<file path="config.mk">
export PLATFORM = ihp-sg13g2
export DESIGN_NAME = oam_dma_bus_ctrl_flat
export DESIGN_NICKNAME = d
export VERILOG_FILES = /design/src/rtl/oam_dma_bus_ctrl_if.sv /design/src/rtl/oam_dma_bus_ctrl.sv /design/src/flat_wrapper.sv
export SDC_FILE = /design/constraint.sdc
export NUM_CORES = 1
export LEC_CHECK = 0
export ABC_AREA = 0
export BUFFER_PORTS_ARGS = -buffer_cell sg13g2_buf_2
export CORE_ASPECT_RATIO = 0.9
export CORE_UTILIZATION = 40
export CTS_CLUSTER_DIAMETER = 40
export DETAILED_ROUTE_END_ITERATION = 8
export PLACE_DENSITY = 0.73
export SKIP_CTS_REPAIR_TIMING = 1
export SYNTH_ARGS = -nofsm -noshare
export SYNTH_HDL_FRONTEND = slang
export SYNTH_SLANG_ARGS = --single-unit
export TNS_END_PERCENT = 100
</file>
<file path="constraint.sdc">
create_clock -name clk -period 1.41 [get_ports clk]
set_input_delay 0.282 -clock clk [delete_from_list [all_inputs] [get_ports clk]]
set_output_delay 0.282 -clock clk [all_outputs]
set_load 0.05 [all_outputs]
</file>
<file path="src/rtl/oam_dma_bus_ctrl_if.sv">
// oam_dma_bus_ctrl_if: cpu, main-bus, high-bus and OAM-port signals of the OAM DMA bus controller
interface oam_dma_bus_ctrl_if;
  logic        cpu_rd_en;
  logic        cpu_wr_en;
  logic [15:0] cpu_addr;
  logic [7:0]  cpu_wdata;
  logic [7:0]  cpu_rdata;
  logic        mem_rd_en;
  logic        mem_wr_en;
  logic [15:0] mem_addr;
  logic [7:0]  mem_wdata;
  logic [7:0]  mem_rdata;
  logic        hi_rd_en;
  logic        hi_wr_en;
  logic [7:0]  hi_addr;
  logic [7:0]  hi_wdata;
  logic [7:0]  hi_rdata;
  logic        oam_we;
  logic [7:0]  oam_addr;
  logic [7:0]  oam_wdata;
  logic        dma_active;
  modport master (
    input  cpu_rd_en, cpu_wr_en, cpu_addr, cpu_wdata, mem_rdata, hi_rdata,
    output cpu_rdata, mem_rd_en, mem_wr_en, mem_addr, mem_wdata,
           hi_rd_en, hi_wr_en, hi_addr, hi_wdata, oam_we, oam_addr, oam_wdata, dma_active
  );
  modport slave (
    output cpu_rd_en, cpu_wr_en, cpu_addr, cpu_wdata, mem_rdata, hi_rdata,
    input  cpu_rdata, mem_rd_en, mem_wr_en, mem_addr, mem_wdata,
           hi_rd_en, hi_wr_en, hi_addr, hi_wdata, oam_we, oam_addr, oam_wdata, dma_active
  );
endinterface

</file>
<file path="src/rtl/oam_dma_bus_ctrl.sv">
// oam_dma_bus_ctrl: splits cpu traffic onto main/high buses and runs the FF46 OAM DMA (ports: clk, rst, bus.master)
module oam_dma_bus_ctrl #(
  parameter logic [15:0] DMA_REG_ADDR = 16'hFF46,
  parameter int          DMA_LEN      = 160
) (
  input logic                 clk,
  input logic                 rst,
  oam_dma_bus_ctrl_if.master  bus
);
  typedef enum logic [1:0] {IDLE, START, XFER, FLUSH} state_t;
  state_t      state_q, state_d;
  logic [7:0]  dma_reg_q, dma_reg_d, idx_q, idx_d, pend_data_q, pend_data_d, pend_idx_q, pend_idx_d;
  logic        pend_valid_q, pend_valid_d;
  logic        is_reg, is_hi, is_main, reg_wr, active, xfer, last, main_rd, main_wr, hi_any;
  logic [7:0]  src;
  assign is_reg  = bus.cpu_addr == DMA_REG_ADDR;
  assign is_hi   = bus.cpu_addr[15:8] == 8'hFF && !is_reg;
  assign is_main = !is_hi && !is_reg;
  assign reg_wr  = bus.cpu_wr_en && is_reg;
  assign active  = state_q != IDLE;
  assign xfer    = state_q == XFER;
  assign last    = idx_q == 8'(DMA_LEN - 1);
  // sources E0-FF fold onto C0-DF, the echo of work RAM
  assign src     = dma_reg_q < 8'hE0 ? dma_reg_q : (dma_reg_q & 8'hDF);
  assign main_rd = bus.cpu_rd_en && is_main && !active;
  assign main_wr = bus.cpu_wr_en && is_main && !active;
  assign hi_any  = is_hi && (bus.cpu_rd_en || bus.cpu_wr_en);
  assign bus.hi_rd_en   = bus.cpu_rd_en && is_hi;
  assign bus.hi_wr_en   = bus.cpu_wr_en && is_hi;
  assign bus.hi_addr    = hi_any ? bus.cpu_addr[7:0] : 8'h00;
  assign bus.hi_wdata   = hi_any ? bus.cpu_wdata : 8'h00;
  assign bus.mem_rd_en  = xfer || main_rd;
  assign bus.mem_wr_en  = main_wr;
  assign bus.mem_addr   = xfer ? {src, idx_q} : (main_rd || main_wr) ? bus.cpu_addr : 16'h0000;
  assign bus.mem_wdata  = (main_rd || main_wr) ? bus.cpu_wdata : 8'h00;
  assign bus.cpu_rdata  = !bus.cpu_rd_en ? 8'h00 : is_reg ? dma_reg_q : is_hi ? bus.hi_rdata :
                          active ? 8'hFF : bus.mem_rdata;
  assign bus.oam_we     = pend_valid_q;
  assign bus.oam_addr   = pend_valid_q ? pend_idx_q : 8'h00;
  assign bus.oam_wdata  = pend_valid_q ? pend_data_q : 8'h00;
  assign bus.dma_active = active;
  always_comb begin
    state_d      = state_q;
    dma_reg_d    = dma_reg_q;
    idx_d        = idx_q;
    pend_data_d  = pend_data_q;
    pend_idx_d   = pend_idx_q;
    pend_valid_d = 1'b0;
    // a register write restarts the sequence from any state, dropping the in-flight byte
    if (reg_wr) begin
      state_d   = START;
      dma_reg_d = bus.cpu_wdata;
      idx_d     = 8'h00;
    end else if (state_q == START) begin
      state_d = XFER;
      idx_d   = 8'h00;
    end else if (xfer) begin
      pend_data_d  = bus.mem_rdata;
      pend_idx_d   = idx_q;
      pend_valid_d = 1'b1;
      idx_d        = idx_q + 8'd1;
      state_d      = last ? FLUSH : XFER;
    end else if (state_q == FLUSH) begin
      state_d = IDLE;
    end
  end
  always_ff @(posedge clk) begin
    if (rst) begin
      state_q      <= IDLE;
      dma_reg_q    <= 8'h00;
      idx_q        <= 8'h00;
      pend_data_q  <= 8'h00;
      pend_idx_q   <= 8'h00;
      pend_valid_q <= 1'b0;
    end else begin
      state_q      <= state_d;
      dma_reg_q    <= dma_reg_d;
      idx_q        <= idx_d;
      pend_data_q  <= pend_data_d;
      pend_idx_q   <= pend_idx_d;
      pend_valid_q <= pend_valid_d;
    end
  end
endmodule

</file>
<file path="src/flat_wrapper.sv">
// flat-port wrapper written by rule: the top's interface ports become plain ports
module oam_dma_bus_ctrl_flat 
#(
  parameter logic [15:0] DMA_REG_ADDR = 16'hFF46,
  parameter int          DMA_LEN      = 160
)
  (clk, rst, bus_cpu_rd_en, bus_cpu_wr_en, bus_cpu_addr, bus_cpu_wdata, bus_mem_rdata, bus_hi_rdata, bus_cpu_rdata, bus_mem_rd_en, bus_mem_wr_en, bus_mem_addr, bus_mem_wdata, bus_hi_rd_en, bus_hi_wr_en, bus_hi_addr, bus_hi_wdata, bus_oam_we, bus_oam_addr, bus_oam_wdata, bus_dma_active);
  oam_dma_bus_ctrl_if bus_i ();
  input logic clk;
  input logic rst;
  input wire logic [$bits(bus_i.cpu_rd_en)-1:0] bus_cpu_rd_en;
  input wire logic [$bits(bus_i.cpu_wr_en)-1:0] bus_cpu_wr_en;
  input wire logic [$bits(bus_i.cpu_addr)-1:0] bus_cpu_addr;
  input wire logic [$bits(bus_i.cpu_wdata)-1:0] bus_cpu_wdata;
  input wire logic [$bits(bus_i.mem_rdata)-1:0] bus_mem_rdata;
  input wire logic [$bits(bus_i.hi_rdata)-1:0] bus_hi_rdata;
  output wire logic [$bits(bus_i.cpu_rdata)-1:0] bus_cpu_rdata;
  output wire logic [$bits(bus_i.mem_rd_en)-1:0] bus_mem_rd_en;
  output wire logic [$bits(bus_i.mem_wr_en)-1:0] bus_mem_wr_en;
  output wire logic [$bits(bus_i.mem_addr)-1:0] bus_mem_addr;
  output wire logic [$bits(bus_i.mem_wdata)-1:0] bus_mem_wdata;
  output wire logic [$bits(bus_i.hi_rd_en)-1:0] bus_hi_rd_en;
  output wire logic [$bits(bus_i.hi_wr_en)-1:0] bus_hi_wr_en;
  output wire logic [$bits(bus_i.hi_addr)-1:0] bus_hi_addr;
  output wire logic [$bits(bus_i.hi_wdata)-1:0] bus_hi_wdata;
  output wire logic [$bits(bus_i.oam_we)-1:0] bus_oam_we;
  output wire logic [$bits(bus_i.oam_addr)-1:0] bus_oam_addr;
  output wire logic [$bits(bus_i.oam_wdata)-1:0] bus_oam_wdata;
  output wire logic [$bits(bus_i.dma_active)-1:0] bus_dma_active;
  assign bus_i.cpu_rd_en = bus_cpu_rd_en;
  assign bus_i.cpu_wr_en = bus_cpu_wr_en;
  assign bus_i.cpu_addr = bus_cpu_addr;
  assign bus_i.cpu_wdata = bus_cpu_wdata;
  assign bus_i.mem_rdata = bus_mem_rdata;
  assign bus_i.hi_rdata = bus_hi_rdata;
  assign bus_cpu_rdata = bus_i.cpu_rdata;
  assign bus_mem_rd_en = bus_i.mem_rd_en;
  assign bus_mem_wr_en = bus_i.mem_wr_en;
  assign bus_mem_addr = bus_i.mem_addr;
  assign bus_mem_wdata = bus_i.mem_wdata;
  assign bus_hi_rd_en = bus_i.hi_rd_en;
  assign bus_hi_wr_en = bus_i.hi_wr_en;
  assign bus_hi_addr = bus_i.hi_addr;
  assign bus_hi_wdata = bus_i.hi_wdata;
  assign bus_oam_we = bus_i.oam_we;
  assign bus_oam_addr = bus_i.oam_addr;
  assign bus_oam_wdata = bus_i.oam_wdata;
  assign bus_dma_active = bus_i.dma_active;
  oam_dma_bus_ctrl #(.DMA_REG_ADDR(DMA_REG_ADDR), .DMA_LEN(DMA_LEN)) u_core (.clk(clk), .rst(rst), .bus(bus_i));
endmodule
</file>
==> metrics, run 1 <==
Top Ports=114; Post-Syn Area=4910 um^2; post-synthesis cell type count=26; CTS Buffer Depth=2; Rows=27; Startpoint Class=primary input; Fillers=between 500 and 600; CP Cell Sequence=buf_2 -> and4_1 -> buf_2 -> a221oi_1 -> buf_4 -> buf_8 -> a22oi_1 -> inv_1 -> buf_8; final RePlAce weighted congestion=0.592; wl on Metal2=8310 um; Ant. Diodes=0; peak supply drop=6.84 mV; synthesis warning total=1; hold slack=0.249 ns; CP Data Required Time=1.13 ns; dpl hpwl=11800 um; initial antenna violation count=0; power per standard cell area=just under 300 nW/um^2; failing checks=negative setup slack; vias in the first global route=about 3400; largest area contributor in the netlist=dfrbpq_1; reg2reg end=u_core.pend_data_q[0]; critical path peak fanout=8; design area=7950 um^2; critical path endpoint category=output pin; post-layout min period=1.49 ns; Seq/Total Area, Yosys=0.349; worst min-delay path startpoint=bus_cpu_wdata[0]; pre-CTS setup slack=-0.129 ns; CP Class=primary input to output pin; clock sink count=35; Total Routed Length=16400 um; P_sw=0.503 mW; largest cells by area after synthesis=dfrbpq_1, nand4_1, and2_1; internal power=1.80 mW; worst-margin pin slew=0.265 ns; Synth Flop Type=dfrbpq_1; wire per inst=27.0 um; n_taps=0; CTS H-tree lvls=3; Metal3 Wirelength=6370 um; Remaining Overflow, GRT=0; die area=21300 um^2; DR WL Metal4=~1700 um; total CTS buffers=9; DR top layer=Metal5; max-cap violations=0; Die Y-Extent=140 um; Clock Pin Slew Worst Setup and Hold Paths=0.04 ns; Root Driver=buf_4; Worst setup startpoint=bus_cpu_addr[14]; DP Area=6760 um^2; Pwr Total=2.31 mW; Worst Reg-to-Reg Cells=7; # DRC=0; Pre-antenna DRT Iters=4; Overall Global Routing Usage=0.0893; hold path endpoint=u_core.dma_reg_q[0]; #FFs+latches synth=35; Final Worst Setup Slack=-0.0795 ns; Worst path slowest cell=buf_4; Die W=152 um; fin. max-slew vios=0; setup TNS=-1.62 ns; Area Growth Syn to Fin=61.7%; cells after synthesis=386; worst clock skew=0.00502 ns; Worst Path Buf+Inv=6; FF-to-FF setup slack=0.09 ns; Cells on Worst Hold Path=3; IO Port Bufs=between 100 and 150; Critical Path Max Stage Delay=between 0.15 and 0.2 ns; Initial DRC Count=roughly 330; final antenna-violating net count=0; first-pass GRT wire length=about 22000 um; CP delay by family, top=buffers and inverters; Worst slew margin=0.894; Yosys top cell area share=0.349; RSZ-0062 raised after global routing=yes; Initial Utilization=0.414; Crit path arrival time=1.21 ns; Max Clock Freq=671 MHz; Core Region=11900 um^2; share of layout cells above drive strength 1=0.312; Logic pwr share=0.202; reg2reg start=u_core.state_q[1]; Clock power frac=0.217; Hold Fails Final Rpt=0; Setup-failing EPs final=46; Syn Area/Cell=12.7 um^2; vias per cell=6.12; status=finished with violations; Worst-Skew Late Latency=0.23 ns; via count=around 3700; # nets final=646; switching share of power=0.218; P_leak=321 nW; largest net degree at the start of global routing=9; Hold Path Class=primary input to flip-flop; CTS tree=done; Sequential Power Share=0.581; final worst-path cycle share=1.06; max-fanout violation count=0
## cell families (layout without fill, tap and decap cells)
logic type | count (synthesis) | count (layout) | share of synthesized area
AND/OR/NAND/NOR | 208 | 208 | 0.405
other | 1 | 35 | 0.00148
flip-flops | 35 | 35 | 0.349
buffers and inverters | 71 | 256 | 0.100
AO/OA/AOI/OAI | 66 | 66 | 0.129
XOR/XNOR | 5 | 5 | 0.0148
## power groups by stage
stage	logic, mW	clock network, mW	registers, mW
2_1_floorplan	0.191	0	1.36
3_3_place_gp	0.333	0	1.36
3_5_place_dp	0.339	0	1.36
4_1_cts	0.340	0.510	1.34
5_1_grt	0.490	0.554	1.34
6_report	0.466	0.501	1.34
## placed cells by master (no fill, tap or decap), types with 12 or more instances in the layout
cell      synthesis  layout
inv_1            32      26
o21ai_1          27      27
dfrbpq_1         35      33
nand2_1          21      20
buf_1            28      66
nand3_1          24      24
nand4_1          60      60
a21oi_1          20      12
buf_2             8      70
a22oi_1          18      18
and2_1           42      36
tiehi             1      35
buf_4             3      16
buf_8             0      65
nor2b_1          21      20
## per-stage QoR
stage / std cells / util
floorplan: 420 / -
finish: 605 / 0.670
global placement: 577 / 0.570
CTS: 591 / 0.584
detailed placement: 577 / 0.570
global route: 605 / 0.670
## how the worst max path moves through the flow
stage | to | slack (ns) | cells after the start
after CTS | bus_mem_addr[4] | -0.15 | 8
after global routing | bus_mem_addr[0] | -0.17 | 8
final | bus_mem_addr[0] | -0.08 | 9
after detailed placement | bus_cpu_rdata[4] | -0.13 | 8
after global placement | bus_hi_addr[1] | -0.07 | 7
after floorplan | bus_mem_addr[12] | 0.005 | 7
## layer usage
layer   vias up  track usage
Metal2     1699        0.236
Metal1     1793            -
Metal4        6      0.00349
Metal5        -            0
Metal3      203        0.132
## registers in the layout, indices dropped and copies added, names as in the netlist
name	flops
u_core.pend_idx_q	8
u_core.bus.oam_we	1
u_core.pend_data_q	8
u_core.dma_reg_q	8
u_core.state_q	2
u_core.idx_q	8
## tightest hold or removal path: stages
cell and delay [ns]:
buf_2 0.07, nand3_1 0.04, a21oi_1 0.05
## cells in the mapped netlist, types with 2 or more instances
cell type,count
nor4_1,2
xnor2_1,5
nand3_1,24
nor2b_1,21
o21ai_1,27
nand2b_1,10
a21oi_1,20
buf_1,28
buf_2,8
nand4_1,60
buf_4,3
inv_1,32
dfrbpq_1,35
nor3_1,9
a22oi_1,18
and2_1,42
nor2_1,11
and4_1,3
nand2_1,21
## area by class of cell
type	count	area, um^2	area share
timing repair buffer	210	2840	0.357
multi-input combinational	279	2780	0.350
sequential	35	1720	0.216
tie	35	254	0.0320
inverter	32	194	0.0244
clock buffer	9	131	0.0164
clock inverter	5	27.2	0.00343
No activity file was read; power rests on OpenSTA's default activity.
==> run 2: changes to the inputs <==
--- a/config.mk
+++ b/config.mk
@@ -12,6 +12,7 @@
 export CTS_CLUSTER_DIAMETER = 40
 export DETAILED_ROUTE_END_ITERATION = 8
 export PLACE_DENSITY = 0.73
+export REMOVE_ABC_BUFFERS = 1
 export SKIP_CTS_REPAIR_TIMING = 1
 export SYNTH_ARGS = -nofsm -noshare
 export SYNTH_HDL_FRONTEND = slang
==> metrics, run 2 (synthesis gave the netlist of run 1 again) <==
# DRC=0 (unchanged); Ant. Diodes=0 (unchanged); max-cap violations=0 (unchanged); Worst setup startpoint=bus_cpu_addr[11]; most frequent cells in the layout=buf_2, nand4_1, buf_8; initial antenna violation count=0 (unchanged); wire per inst=26.0 um (-4.0%); fin. max-slew vios=0 (unchanged); clock sink count=35 (unchanged); Top Ports=114 (unchanged); Die Y-Extent=140 um (unchanged); vias per cell=5.95 (-2.7%); Initial Utilization=0.414 (unchanged); critical path peak fanout=8 (unchanged); Worst-Skew Late Latency=0.23 ns (about the same); Root Driver=buf_4; Hold Fails Final Rpt=0 (unchanged); Area Growth Syn to Fin=56.6%; via count=3555 (-3.9%); worst-margin pin slew=0.256 ns (-0.00879 ns); Core Region=11900 um^2 (unchanged); CP Data Required Time=1.13 ns (about the same); Pwr Total=2.27 mW (-1.6%); final antenna-violating net count=0 (unchanged); most common cell after layout, fill and taps aside=buf_2; status=finished with violations; largest net degree at the start of global routing=9 (unchanged); # nets final=638 (-1.2%); reg2reg start=u_core.state_q[1]; Metal3 Wirelength=6590 um (+3.4%); Fillers=640 (+10%); post-layout util=0.649 (-0.0210); peak supply drop=4.48 mV (-34%); Overall Global Routing Usage=0.0939 (+0.00462); Final Worst Setup Slack=-0.109 ns (-0.0290 ns); dpl hpwl=12300 um (+4.2%); final RePlAce weighted congestion=0.586 (-1.1%); worst clock skew=0.00627 ns (+0.00125 ns); P_leak=324 nW (+1.0%); wl on Metal2=8170 um (-1.6%); Remaining Overflow, GRT=0 (unchanged); CTS H-tree lvls=3 (unchanged); max-fanout violation count=0 (unchanged); Worst Reg-to-Reg Cells=7 (unchanged); die area=21300 um^2 (unchanged); final worst-path cycle share=1.08 (+0.0206); post-layout min period=1.52 ns (+0.0290 ns); Clock Pin Slew Worst Setup and Hold Paths=0.04 ns (about the same); Crit path arrival time=1.24 ns (+0.03 ns); RSZ-0062 raised after global routing=yes; CTS Buffer Depth=2 (unchanged); power per standard cell area=295 nW/um^2 (+1.6%); Die W=152 um (unchanged); vias in the first global route=3493 (+2.9%); n_taps=0 (unchanged); critical path endpoint category=output pin; design area=7700 um^2 (-3.1%); CP Class=primary input to output pin; Multi-input gate area=2760 um^2 (-0.65%); DP Area=6670 um^2 (-1.4%); Max Clock Freq=659 MHz (-1.9%); Register Area=1720 um^2 (unchanged); share of layout cells above drive strength 1=0.298 (-0.0142); Total Routed Length=15500 um (-5.3%); reg2reg end=u_core.pend_data_q[7]; Startpoint Class=primary input; CTS tree=done; Pre-antenna DRT Iters=4 (unchanged); Hold Path Class=primary input to flip-flop; failing checks=negative setup slack; first-pass GRT wire length=23000 um (+5.7%); Worst slew margin=0.898 (+0.00351); Setup-failing EPs final=33 (-28%); IO Port Bufs=113 (unchanged); CP endpoint=bus_hi_addr[2]; FF-to-FF setup slack=0.08 ns (about the same); DR WL Metal4=740 um (-55%); Rows=27 (unchanged); Initial DRC Count=281 (-14%); total CTS buffers=9 (unchanged)
-- run 2: how the worst min path moves through the flow --
stage / from / end / slack [ns] / depth (start not counted)
6_report: rst / u_core.dma_reg_q[1] / 0.23 / 2
3_3_place_gp: u_core.dma_reg_q[4] / u_core.dma_reg_q[4] / 0.31 / 2
4_1_cts: rst / u_core.dma_reg_q[1] / 0.23 / 2
5_1_grt: rst / u_core.dma_reg_q[4] / 0.22 / 2
2_1_floorplan: u_core.dma_reg_q[5] / u_core.dma_reg_q[5] / 0.29 / 2
3_5_place_dp: u_core.dma_reg_q[5] / u_core.dma_reg_q[5] / 0.32 / 2
-- run 2: area by class of cell --
type / count / share of cell area
clock buffers: 9 / 0.0170
clock inverters: 5 / 0.00354
inverters: 32 / 0.0229
multi-input cells: 279 / 0.359
flip-flops and latches: 35 / 0.223
tie cells: 35 / 0.0330
repair buffers: 202 / 0.341
-- run 2: metrics by stage --
stage / worst slack, ns / hold slack (ns) / instances / setup TNS (ns)
final: -0.109 / 0.231 / 597 / -1.58
after global routing: -0.181 / 0.221 / 597 / -4.80
after CTS: -0.157 / 0.226 / 592 / -5.57
after detailed placement: -0.141 / 0.319 / 578 / -5.79
after global placement: -0.120 / 0.309 / 578 / -3.30
after floorplan: -0.610 / 0.289 / 381 / -37.85
-- run 2: power breakdown --
part,switching [mW],internal [mW],total [mW]
Sequential,0.00000213,1.34,1.34
Combinational,0.235,0.192,0.428
Clock,0.258,0.245,0.502
-- run 2: routing by layer --
layer,vias to the layer above,track usage,share of wire
Metal4,0,0.00109,0.048
Metal5,-,0,0
Metal2,1654,0.240,0.53
Metal1,1773,-,-
Metal3,128,0.147,0.42
-- run 2: worst max-delay path: stages --
cell and delay (ns):
buf_2 0.06, and4_2 0.21, nand2_1 0.09, nor3_2 0.12
buf_2 0.14, buf_8 0.09, and2_1 0.10, buf_4 0.13
==> run 3: changes to the inputs <==
--- a/config.mk
+++ b/config.mk
@@ -8,10 +8,10 @@
 export ABC_AREA = 0
 export BUFFER_PORTS_ARGS = -buffer_cell sg13g2_buf_2
 export CORE_ASPECT_RATIO = 0.9
-export CORE_UTILIZATION = 40
+export CORE_UTILIZATION = 52
 export CTS_CLUSTER_DIAMETER = 40
 export DETAILED_ROUTE_END_ITERATION = 8
-export PLACE_DENSITY = 0.73
+export PLACE_DENSITY = 0.9
 export REMOVE_ABC_BUFFERS = 1
 export SKIP_CTS_REPAIR_TIMING = 1
 export SYNTH_ARGS = -nofsm -noshare
==> metrics, run 3 (synthesis gave the netlist of run 1 again) <==
status=finished with violations; failing checks=negative setup slack; Pwr Total=2.28 mW (+0.51%); Final Worst Setup Slack=-0.153 ns (-0.0444 ns); CTS tree=done; max-fanout violation count=0 (unchanged); Die W=137 um (-9.5%); power per standard cell area=297 nW/um^2 (+0.70%); Startpoint Class=flip-flop; share of layout cells above drive strength 1=0.296 (-0.00186); Pre-antenna DRT Iters=4 (unchanged); worst-margin pin slew=0.256 ns (+0.000194 ns); clock sink count=35 (unchanged); die area=17500 um^2 (-18%); post-layout min period=1.56 ns (+0.0444 ns); Fillers=338 (-47%); final worst-path cycle share=1.11 (+0.0315); critical path peak fanout=8 (unchanged); Die Y-Extent=127 um (-9.2%); Core Region=9230 um^2 (-22%); Worst slew margin=0.898 (about the same); peak supply drop=8.96 mV (+100%); via count=3960 (+11%); most common cell after layout, fill and taps aside=buf_2; Layout Cells excl Fill=594 (-0.50%); Remaining Overflow, GRT=0 (unchanged); CTS H-tree lvls=3 (unchanged); final antenna-violating net count=0 (unchanged); RSZ-0062 raised after global routing=yes; final RePlAce weighted congestion=0.589 (+0.60%); wire per inst=29.6 um (+14%); # placed instances=571 (-1.2%); Crit path arrival time=1.28 ns (+0.04 ns); n_taps=0 (unchanged); Max Clock Freq=640 MHz (-2.8%); Ant. Diodes=0 (unchanged); Hold Path Class=primary input to flip-flop; first-pass GRT wire length=22500 um (-2.2%); Area Growth Syn to Fin=56.4%; most frequent cells in the layout=buf_2, nand4_1, buf_1; CP Data Required Time=1.13 ns (about the same); Rows=24 (-11%); P_leak=179 nW (-45%); dpl hpwl=12000 um (-2.5%); Multi-input gate area=2770 um^2 (+0.13%); # DRC=0 (unchanged); Root Driver=buf_4; Clock Pin Slew Worst Setup and Hold Paths=0.05 ns (about the same); CP Class=flip-flop to output pin; worst clock skew=0.00634 ns (+0.0000623 ns); largest net degree at the start of global routing=9 (unchanged); Total Routed Length=17600 um (+14%); Overall Global Routing Usage=0.113 (+0.0190); Initial Utilization=0.532 (+0.118); vias per cell=6.67 (+12%); fin. max-slew vios=0 (unchanged); vias in the first global route=3408 (-2.4%); critical path endpoint category=output pin; Initial DRC Count=352 (+25%); CTS Buffer Depth=2 (unchanged); # nets final=635 (-0.47%); Top Ports=114 (unchanged); max-cap violations=0 (unchanged); total CTS buffers=9 (unchanged); IO Port Bufs=113 (unchanged); Register Area=1720 um^2 (unchanged); Worst-Skew Late Latency=0.23 ns (about the same); Hold Fails Final Rpt=0 (unchanged); Setup-failing EPs final=47 (+42%); initial antenna violation count=0 (unchanged)
## run 3: cell count changes in the layout (fill, tap and decap cells not counted), sizes merged
cell  previous run  this run
buf            211       208
## run 3: per-layer routing
metal | vias to the layer above | wire length, um | track usage
Metal1 | 1764 | - | -
Metal2 | 1801 | 8250 | 0.294
Metal3 | 387 | 6930 | 0.174
Metal4 | 8 | 2410 | 0.00193
Metal5 | - | 11 | 0
## run 3: stage by stage
step | setup slack [ns] | setup TNS [ns] | utilization | hold WS, ns | instance area (um^2)
6_report | -0.153 | -5.12 | 0.832 | 0.225 | 7680
5_1_grt | -0.214 | -7.49 | 0.832 | 0.220 | 7680
4_1_cts | -0.181 | -5.59 | 0.730 | 0.224 | 6740
3_5_place_dp | -0.175 | -5.78 | 0.713 | 0.314 | 6580
3_3_place_gp | -0.0796 | -1.63 | 0.713 | 0.308 | 6580
2_1_floorplan | -0.610 | -37.85 | - | 0.289 | 4840
## run 3: worst paths after layout
check	from	endpoint	slack, ns	depth (start not counted)
min reg2reg	u_core.dma_reg_q[1]	u_core.dma_reg_q[1]	0.33	2
max	u_core.state_q[1]	bus_mem_addr[3]	-0.15	8
max reg2reg	u_core.state_q[1]	u_core.pend_idx_q[2]	0.05	7
min	bus_cpu_wdata[4]	u_core.dma_reg_q[4]	0.22	3
## run 3: worst max-delay path, cell delays in order, from the launching register on
cell	delay, ns
dfrbpq_2	0.22
nor2_2	0.10
inv_2	0.05
a221oi_1	0.13
buf_2	0.18
buf_8	0.11
a22oi_1	0.07
inv_1	0.09
buf_8	0.11
## run 3: area by class of cell
cell class | instances | area share
tie | 35 | 0.0331
clock buffer | 9 | 0.0170
clock inverter | 5 | 0.00354
sequential | 35 | 0.224
inverter | 32 | 0.0229
multi-input combinational | 279 | 0.360
timing repair buffer | 199 | 0.340
## run 3: power breakdown
group	total, mW	switching, mW	internal [mW]
Sequential	1.34	0.00000254	1.34
Clock	0.510	0.265	0.245
Combinational	0.432	0.246	0.186
Total	2.28	0.511	1.77
